===== config.mk =====
export PLATFORM = asap7
export DESIGN_NAME = signed_divider
export DESIGN_NICKNAME = d
export VERILOG_FILES = /design/src/rtl/signed_divider.sv
export SDC_FILE = /design/constraint.sdc
export NUM_CORES = 1
export LEC_CHECK = 0
export ABC_AREA = 1
export BUFFER_PORTS_ARGS = -buffer_cell BUFx2_ASAP7_75t_R
export CORE_ASPECT_RATIO = 0.9
export CORE_MARGIN = 1
export CORE_UTILIZATION = 65
export CORNER = TC
export DETAILED_ROUTE_END_ITERATION = 6
export GPL_ROUTABILITY_DRIVEN = 0
export GPL_TIMING_DRIVEN = 0
export PLACE_DENSITY = 0.88
export SLEW_MARGIN = 20
export SYNTH_ARGS = -nofsm -noshare
export SYNTH_HDL_FRONTEND = slang
export SYNTH_SLANG_ARGS = --single-unit
export TNS_END_PERCENT = 30

===== constraint.sdc =====
# times in ps, capacitances in fF
create_clock -name clk -period 620 [get_ports clk]
set_input_delay 62 -clock clk [delete_from_list [all_inputs] [get_ports clk]]
set_output_delay 62 -clock clk [all_outputs]
set_load 1 [all_outputs]

===== src/rtl/signed_divider.sv =====
// Signed restoring divider for two's-complement operands.
// Division runs on unsigned magnitudes, one quotient bit per cycle, and the
// signs are applied in a final fix-up cycle. A zero divisor bypasses the
// iteration and produces an all-ones quotient immediately. Results are held
// until the consumer takes them via the valid/ready handshake.
module signed_divider #(
  parameter int WIDTH = 8
) (
  input  logic             clk,
  input  logic             rst,
  input  logic [WIDTH-1:0] dividend,
  input  logic [WIDTH-1:0] divisor,
  input  logic             in_valid,
  output logic             in_ready,
  output logic [WIDTH-1:0] quotient,
  output logic [WIDTH-1:0] remainder,
  output logic             div_by_zero,
  output logic             overflow,
  output logic             out_valid,
  input  logic             out_ready
);

  localparam int CW = (WIDTH > 2) ? $clog2(WIDTH) : 1;

  localparam logic [1:0] IDLE = 2'd0;
  localparam logic [1:0] CALC = 2'd1;
  localparam logic [1:0] FIX  = 2'd2;
  localparam logic [1:0] DONE = 2'd3;

  // Two's-complement negation; also used to form operand magnitudes.
  function automatic logic [WIDTH-1:0] negate(input logic [WIDTH-1:0] v);
    negate = (~v) + {{(WIDTH-1){1'b0}}, 1'b1};
  endfunction

  // Magnitude of a signed value. The most-negative value maps to 2^(WIDTH-1),
  // which still fits in WIDTH unsigned bits.
  function automatic logic [WIDTH-1:0] magnitude(input logic [WIDTH-1:0] v);
    magnitude = v[WIDTH-1] ? negate(v) : v;
  endfunction

  logic [1:0]       r_state;
  logic [CW-1:0]    r_cnt;
  logic [WIDTH-1:0] r_dvsr;     // divisor magnitude
  logic [WIDTH-1:0] r_quo;      // dividend magnitude shifting out, quotient bits shifting in
  logic [WIDTH-1:0] r_rem;      // partial remainder (always < divisor magnitude)
  logic             r_neg_q;    // operand signs differ
  logic             r_neg_r;    // dividend negative
  logic             r_ovf;      // most-negative / -1 detected at accept
  logic [WIDTH-1:0] r_quotient;
  logic [WIDTH-1:0] r_remainder;
  logic             r_div_by_zero;
  logic             r_overflow;

  logic             w_in_ready;
  logic             w_accept;
  logic             w_divisor_zero;
  logic             w_ovf_case;
  logic [WIDTH:0]   w_rem_shift;
  logic [WIDTH:0]   w_diff;
  logic             w_q_bit;
  logic [WIDTH-1:0] w_rem_next;
  logic [WIDTH-1:0] w_quo_next;

  // Handshake decode and one restoring shift-subtract step.
  always_comb begin
    w_in_ready     = (r_state == IDLE) && !rst;
    w_accept       = in_valid && w_in_ready;
    w_divisor_zero = (divisor == {WIDTH{1'b0}});
    w_ovf_case     = (dividend == {1'b1, {(WIDTH-1){1'b0}}}) &&
                     (divisor == {WIDTH{1'b1}});
    w_rem_shift    = {r_rem, r_quo[WIDTH-1]};
    w_diff         = w_rem_shift - {1'b0, r_dvsr};
    w_q_bit        = ~w_diff[WIDTH];
    w_rem_next     = w_q_bit ? w_diff[WIDTH-1:0] : w_rem_shift[WIDTH-1:0];
    w_quo_next     = {r_quo[WIDTH-2:0], w_q_bit};
  end

  // Control FSM, iteration datapath and result registers.
  always_ff @(posedge clk or posedge rst) begin
    if (rst) begin
      r_state       <= IDLE;
      r_cnt         <= {CW{1'b0}};
      r_dvsr        <= {WIDTH{1'b0}};
      r_quo         <= {WIDTH{1'b0}};
      r_rem         <= {WIDTH{1'b0}};
      r_neg_q       <= 1'b0;
      r_neg_r       <= 1'b0;
      r_ovf         <= 1'b0;
      r_quotient    <= {WIDTH{1'b0}};
      r_remainder   <= {WIDTH{1'b0}};
      r_div_by_zero <= 1'b0;
      r_overflow    <= 1'b0;
    end else begin
      case (r_state)
        IDLE: begin
          if (w_accept) begin
            if (w_divisor_zero) begin
              r_quotient    <= {WIDTH{1'b1}};
              r_remainder   <= dividend;
              r_div_by_zero <= 1'b1;
              r_overflow    <= 1'b0;
              r_state       <= DONE;
            end else begin
              r_dvsr  <= magnitude(divisor);
              r_quo   <= magnitude(dividend);
              r_rem   <= {WIDTH{1'b0}};
              r_cnt   <= CW'(WIDTH - 1);
              r_neg_q <= dividend[WIDTH-1] ^ divisor[WIDTH-1];
              r_neg_r <= dividend[WIDTH-1];
              r_ovf   <= w_ovf_case;
              r_state <= CALC;
            end
          end
        end
        CALC: begin
          r_rem <= w_rem_next;
          r_quo <= w_quo_next;
          if (r_cnt == {CW{1'b0}}) begin
            r_state <= FIX;
          end else begin
            r_cnt <= r_cnt - {{(CW-1){1'b0}}, 1'b1};
          end
        end
        FIX: begin
          // Overflow case falls out naturally: magnitude 2^(WIDTH-1), signs
          // equal, so the wrapped quotient is the most-negative value.
          r_quotient    <= r_neg_q ? negate(r_quo) : r_quo;
          r_remainder   <= r_neg_r ? negate(r_rem) : r_rem;
          r_div_by_zero <= 1'b0;
          r_overflow    <= r_ovf;
          r_state       <= DONE;
        end
        DONE: begin
          if (out_ready) begin
            r_state <= IDLE;
          end
        end
        default: begin
          r_state <= IDLE;
        end
      endcase
    end
  end

  assign in_ready    = w_in_ready;
  assign out_valid   = (r_state == DONE);
  assign quotient    = r_quotient;
  assign remainder   = r_remainder;
  assign div_by_zero = r_div_by_zero;
  assign overflow    = r_overflow;

endmodule

==> results_dict.tcl, run 1 <==
set metrics [dict create \
    setup_ws_ps 251 \
    cts_made_buffers 5 \
    grt.overflow.total 0 \
    yosysMostFrequentCell "INVx1" \
    rrSetupSlack_ps 251 \
    netlist_instances 442 \
    grt_max_degree 27 \
    ff2ff_path_depth 10 \
    utilization_pct 76.5 \
    cts_hold_buf 0 \
    cpMaxStageDelayCell "DFFASRHQNx1" \
    power_mw 0.810 \
    crit_fanout 9 \
    synth_cell_type_count 31 \
    syn_to_final_growth_pct 14.3 \
    first_global_vias 3678 \
    cpLargestDelayFamily "flip-flops" \
    fmax_ghz 2.71 \
    period_share_pct 59.6 \
    final.setup.tns_ps 0 \
    yosys_warnings 1 \
    ys_ff_latch 50 \
    yosysSeqAreaShare_pct 33.5 \
    clockBufferDepth 2 \
    cts_setup_buffers 0 \
    fin_crit_ps 369 \
    peakVddDrop_v 0.00415 \
    hold_viol 0 \
    ioPinCount 40 \
    setup_viol 0 \
    dieWidth_um 11.8 \
    placed_area_um2 63.8 \
    clk_latency_ps 60 \
    hold_slack_ps 4.67 \
    async_reset_ff_share_pct 100 \
    diodes 0 \
    via_count 3941 \
    cp_num_buf_inv 2 \
    drv_cap 0 \
    leakagePower_nw 41.6 \
    maxSlewHeadroom_pct 60.1 \
    status "finished clean" \
    power_density_nw_per_um2 12500 \
    fin_area_um2 64.6 \
    slew_viol_final 0 \
    clk_pin_slew_ps 50 \
    r2r_end "r_rem[1]" \
    num-fill-cells 422 \
    start_util_pct 66.9 \
    wl_um 1040 \
    crit_path_end_kind "register" \
    rsz0062_at_grt "false" \
    first_pass_iters 3 \
    ys_top_cells_by_count "69 x INVx1, 55 x NOR2x1, 50 x DFFASRHQNx1" \
    path_cells "INVx1 > NOR2x1 > FAx1 > INVx1 > NOR2x1 > OAI21x1 > OAI21x1 > XOR2x2 > NOR2x1 > OAI21x1" \
    cts_sinks 50 \
    synth_area_um2 56.5 \
    grt_usage_pct 10.3 \
    worstPathRequired_ps 659 \
    core_area_um2 84.4 \
    max_stage_delay_ps 79 \
    fin_skew_ps 6.99 \
    dp_hpwl_um 862 \
    hold_class "in2async" \
    pre_cts_slack_ps 258 \
    drive_gt1_share_pct 24.1 \
    placed_cells 595 \
    viasPerCell 6.54 \
    die_h_um 10.8 \
    synth_area_leader_cell "DFFASRHQNx1" \
    die_area_um2 128 \
    drc_errors 0 \
    routedWlPerCell_um 1.73 \
    grt_pass1_wl_um 1750 \
    synth_top_area_share_pct 33.5 \
    cts_tree "done" \
    tightest_slew_ps 128 \
    yosys-top-cells-area "DFFASRHQNx1 34%, OAI21x1 9.5%, XOR2x2 9.1%" \
    ctsHtreeMaxLevel 2 \
    worst_setup_path_start_kind "register" \
    r2r_start "r_quo[7]" \
    nNetsFinal 559 \
    placementRows 32 \
    avgSynthCellArea_um2 0.128 \
    synthFlopType "DFFASRHQNx1" \
    crit_arrival_ps 409 \
    cts_root_buf "BUFx2" \
    drtIter0Drc 152 \
    criticalPathCategory "reg2reg" \
    cts.repair.resized 0 \
    final_cells 603 \
    port_buffers 38 \
    ant_nets 0 \
]
-- layout make-up --
cell class,instances,area [um^2],area share [%]
multi-input cells,303,33.0,51.0
flip-flops and latches,50,19.0,29.3
inverters,78,3.59,5.55
repair buffers,40,3.32,5.15
tie cells,50,2.19,3.39
well taps,64,1.87,2.89
plain buffers,10,0.977,1.51
clock buffers,6,0.569,0.880
clock inverters,2,0.190,0.293
-- routing by layer --
layer	global-route usage, %	wire length (um)	vias up
M1	-	-	1542
M2	25.2	381	2120
M3	20.9	528	256
M4	2.12	112	23
M5	1.75	19	0
M6	0	0	0
M7	0	0	-
-- state kept, by name (all words and copies together), names as in the netlist --
register	flops
r_cnt	3
r_dvsr	8
quotient	8
r_neg_r	1
remainder	8
r_ovf	1
r_quo	8
r_rem	8
r_neg_q	1
r_state	2
overflow	1
div_by_zero	1
-- worst max path at each step --
stage               startpoint         end  slack (ps)  depth (start not counted)
CTS                   r_quo[7]    r_rem[5]         251                         10
finish                r_quo[7]    r_rem[1]         251                         10
detailed placement    r_quo[7]    r_quo[0]         258                         10
global placement           rst  r_state[1]         220                          6
floorplan             r_quo[7]    r_quo[0]         284                         10
global route          r_quo[7]    r_rem[1]         234                         10
-- cell families (layout without fill, tap and decap cells) --
kind of cell	count (synthesis)	in the layout	synth area share [%]
adders and majority gates	1	1	0.361
and+or+nand+nor	151	151	25.5
DFF	50	50	33.5
AOI/OAI and AO/OA	118	118	23.1
other	1	50	0.0774
buffers and inverters	88	136	8.05
xor gates and xnor gates	33	33	9.37
-- placed cells by master (no fill, tap or decap), drive strengths merged --
cell       netlist  layout
XNOR2            1       1
AND2             6       6
NAND2           58      58
AOI22            4       4
OR4              1       1
FA               1       1
AND4             6       6
NOR3             1       1
OR3              5       5
INV             78      80
AO21            28      28
XOR2            32      32
NAND3            5       5
TIEHI            1      50
DFFASRHQN       50      50
AO32             1       1
BUF             10      56
NOR2            56      56
OA21            10      10
AND3            13      13
OAI21           46      46
OAI22            4       4
AOI21           25      25
-- where the power goes --
group	switching [mW]	total, mW	internal, mW
Sequential	0.0501	0.209	0.159
Combinational	0.320	0.552	0.232
Clock	0.0323	0.0492	0.0169
Power figures use the tool's default switching activity.
==> run 2, diff against run 1 <==
--- a/config.mk
+++ b/config.mk
@@ -9,12 +9,12 @@
 export BUFFER_PORTS_ARGS = -buffer_cell BUFx2_ASAP7_75t_R
 export CORE_ASPECT_RATIO = 0.9
 export CORE_MARGIN = 1
-export CORE_UTILIZATION = 65
+export CORE_UTILIZATION = 60
 export CORNER = TC
 export DETAILED_ROUTE_END_ITERATION = 6
 export GPL_ROUTABILITY_DRIVEN = 0
 export GPL_TIMING_DRIVEN = 0
-export PLACE_DENSITY = 0.88
+export PLACE_DENSITY = 0.82
 export SLEW_MARGIN = 20
 export SYNTH_ARGS = -nofsm -noshare
 export SYNTH_HDL_FRONTEND = slang
==> constraint.sdc (replaced) <==
# times in ps, capacitances in fF
create_clock -name clk -period 340 [get_ports clk]
set_input_delay 34 -clock clk [delete_from_list [all_inputs] [get_ports clk]]
set_output_delay 34 -clock clk [all_outputs]
set_load 1 [all_outputs]
==> run 2 against run 1 <==
Maximum frequency rose by 9.7%. Clock-buffer cell count rose by 1. Sequential share of layout area fell by 0.82 points. Total power rose by 88%. Critical path type unchanged. Largest power group unchanged. Highest routed layer unchanged.
==> results_dict.tcl, run 2 (synthesized netlist as in run 1, its figures left out) <==
set metrics [dict create \
    r2r_start "r_quo[7]" \
    die_h_um 11.2 \
    num-fill-cells 486 \
    worst_setup_path_start_kind "register" \
    fin_crit_ps 337 \
    crit_fanout 8 \
    first_pass_iters 3 \
    port_buffers 38 \
    drv_cap 0 \
    drc_errors 0 \
    cts_root_buf "BUFx2" \
    power_density_nw_per_um2 22900 \
    worstPathRequired_ps 381 \
    nNetsFinal 579 \
    period_share_pct 99.1 \
    grt.overflow.total 0 \
    ctsHtreeMaxLevel 2 \
    crit_path_start "r_quo[7]" \
    drive_gt1_share_pct 27.9 \
    criticalPathCategory "reg2reg" \
    utilization_pct 73.5 \
    setup_ws_ps 3.06 \
    rrSetupSlack_ps 3 \
    viasPerCell 6.48 \
    leakagePower_nw 43.7 \
    clk_latency_ps 59 \
    diodes 0 \
    crit_path_end_kind "register" \
    syn_to_final_growth_pct 17.6 \
    dieWidth_um 12.2 \
    grt_usage_pct 9.99 \
    mostFrequentLayoutCell "INVx1" \
    cts_made_buffers 5 \
    first_global_vias 3758 \
    grt_pass1_wl_um 1780 \
    placementRows 33 \
    cts_tree "done" \
    maxSlewHeadroom_pct 60.4 \
    hold_viol 0 \
    routedWlPerCell_um 1.75 \
    status "finished clean" \
    hold_class "in2async" \
    final_cell_mix "65 x INVx1, 56 x BUFx2, 53 x NOR2x1" \
    cts_sinks 50 \
    multi_input_area_um2 33.4 \
    slew_viol_final 0 \
    drtIter0Drc 61 \
    clockBufferDepth 2 \
    clk_pin_slew_ps 46 \
    hold_slack_ps 3.85 \
    grt_max_degree 21 \
    peakVddDrop_v 0.00815 \
    tightest_slew_ps 127 \
    fin_skew_ps 5.73 \
    pre_cts_slack_ps -23.6 \
    fmax_ghz 2.97 \
    start_util_pct 62.5 \
    dp_hpwl_um 870 \
    crit_arrival_ps 378 \
    seq_area_um2 19.0 \
    die_area_um2 137 \
    via_count 4053 \
    core_area_um2 90.5 \
    ioPinCount 40 \
    ant_nets 0 \
    setup_viol 0 \
    wl_um 1100 \
]
run 2: changes by cell type in the layout (fill, tap and decap cells not counted), moves of 2 or more:
cell,delta
NOR2x1,-2
BUFx2,+8
NAND2x2,+2
INVx1,-3
INVx2,+3
NOR2x2,+2
NAND2x1,-2
BUFx3,+13
run 2: worst max-delay path, stage by stage (launching register included):
cell	delay [ps]
DFFASRHQNx1	74
INVx2	22
NOR2x2	17
FAx1	32
INVx1	23
NOR2x1	16
OAI21x1	16
OAI21x1	31
XOR2x2	50
NOR2x1	20
OAI21x1	15
run 2: layout make-up:
type	instances	share of cell area, %
multi-input combinational	304	50.2
timing repair buffer	59	7.28
inverter	78	5.46
sequential	50	28.5
tap	66	2.90
clock inverter	1	0.110
tie	50	3.29
clock buffer	7	0.768
buffer	10	1.47
run 2: final timing paths:
path | end | cells after the start
worst min-delay path | remainder[6] | 3
worst max-delay path | r_rem[0] | 10
max in group asynchronous | remainder[3] | 5
worst min register to register | remainder[4] | 1
worst max register to register | r_rem[0] | 10
min in group clk | remainder[7] | 3
run 2: what timing repair did:
item	CTS	global route
resized for setup	2	5
hold buffers	6	0
setup buffers	3	10
hold endpoints to repair	20	0
cloned	0	1
pin swaps	0	7
setup endpoints to repair	9	11
run 2: through the flow:
step                std cells  power (mW)  setup TNS, ps  instance area (um^2)
CTS                       614        1.47          -1.61                  65.2
global route              625        1.59          -29.5                  66.5
global placement          595        1.37           -169                  63.3
floorplan                 491        1.25              0                  58.6
detailed placement        597        1.39           -176                  63.8
finish                    625        1.52              0                  66.5
run 2: power by group:
| group | leakage [nW] | total (mW) | internal [mW] | switching, mW |
|---|---|---|---|---|
| sequential | 8.62 | 0.376 | 0.290 | 0.0861 |
| clock | 0.554 | 0.0781 | 0.0221 | 0.0561 |
| combinational | 34.5 | 1.07 | 0.460 | 0.611 |
run 2: layer usage:
| layer | GRT usage, % | wire length (um) |
|---|---|---|
| M7 | 0 | 0 |
| M6 | 0 | 0 |
| M5 | 2.15 | 23 |
| M4 | 2.10 | 111 |
| M3 | 21.1 | 554 |
| M2 | 23.1 | 406 |
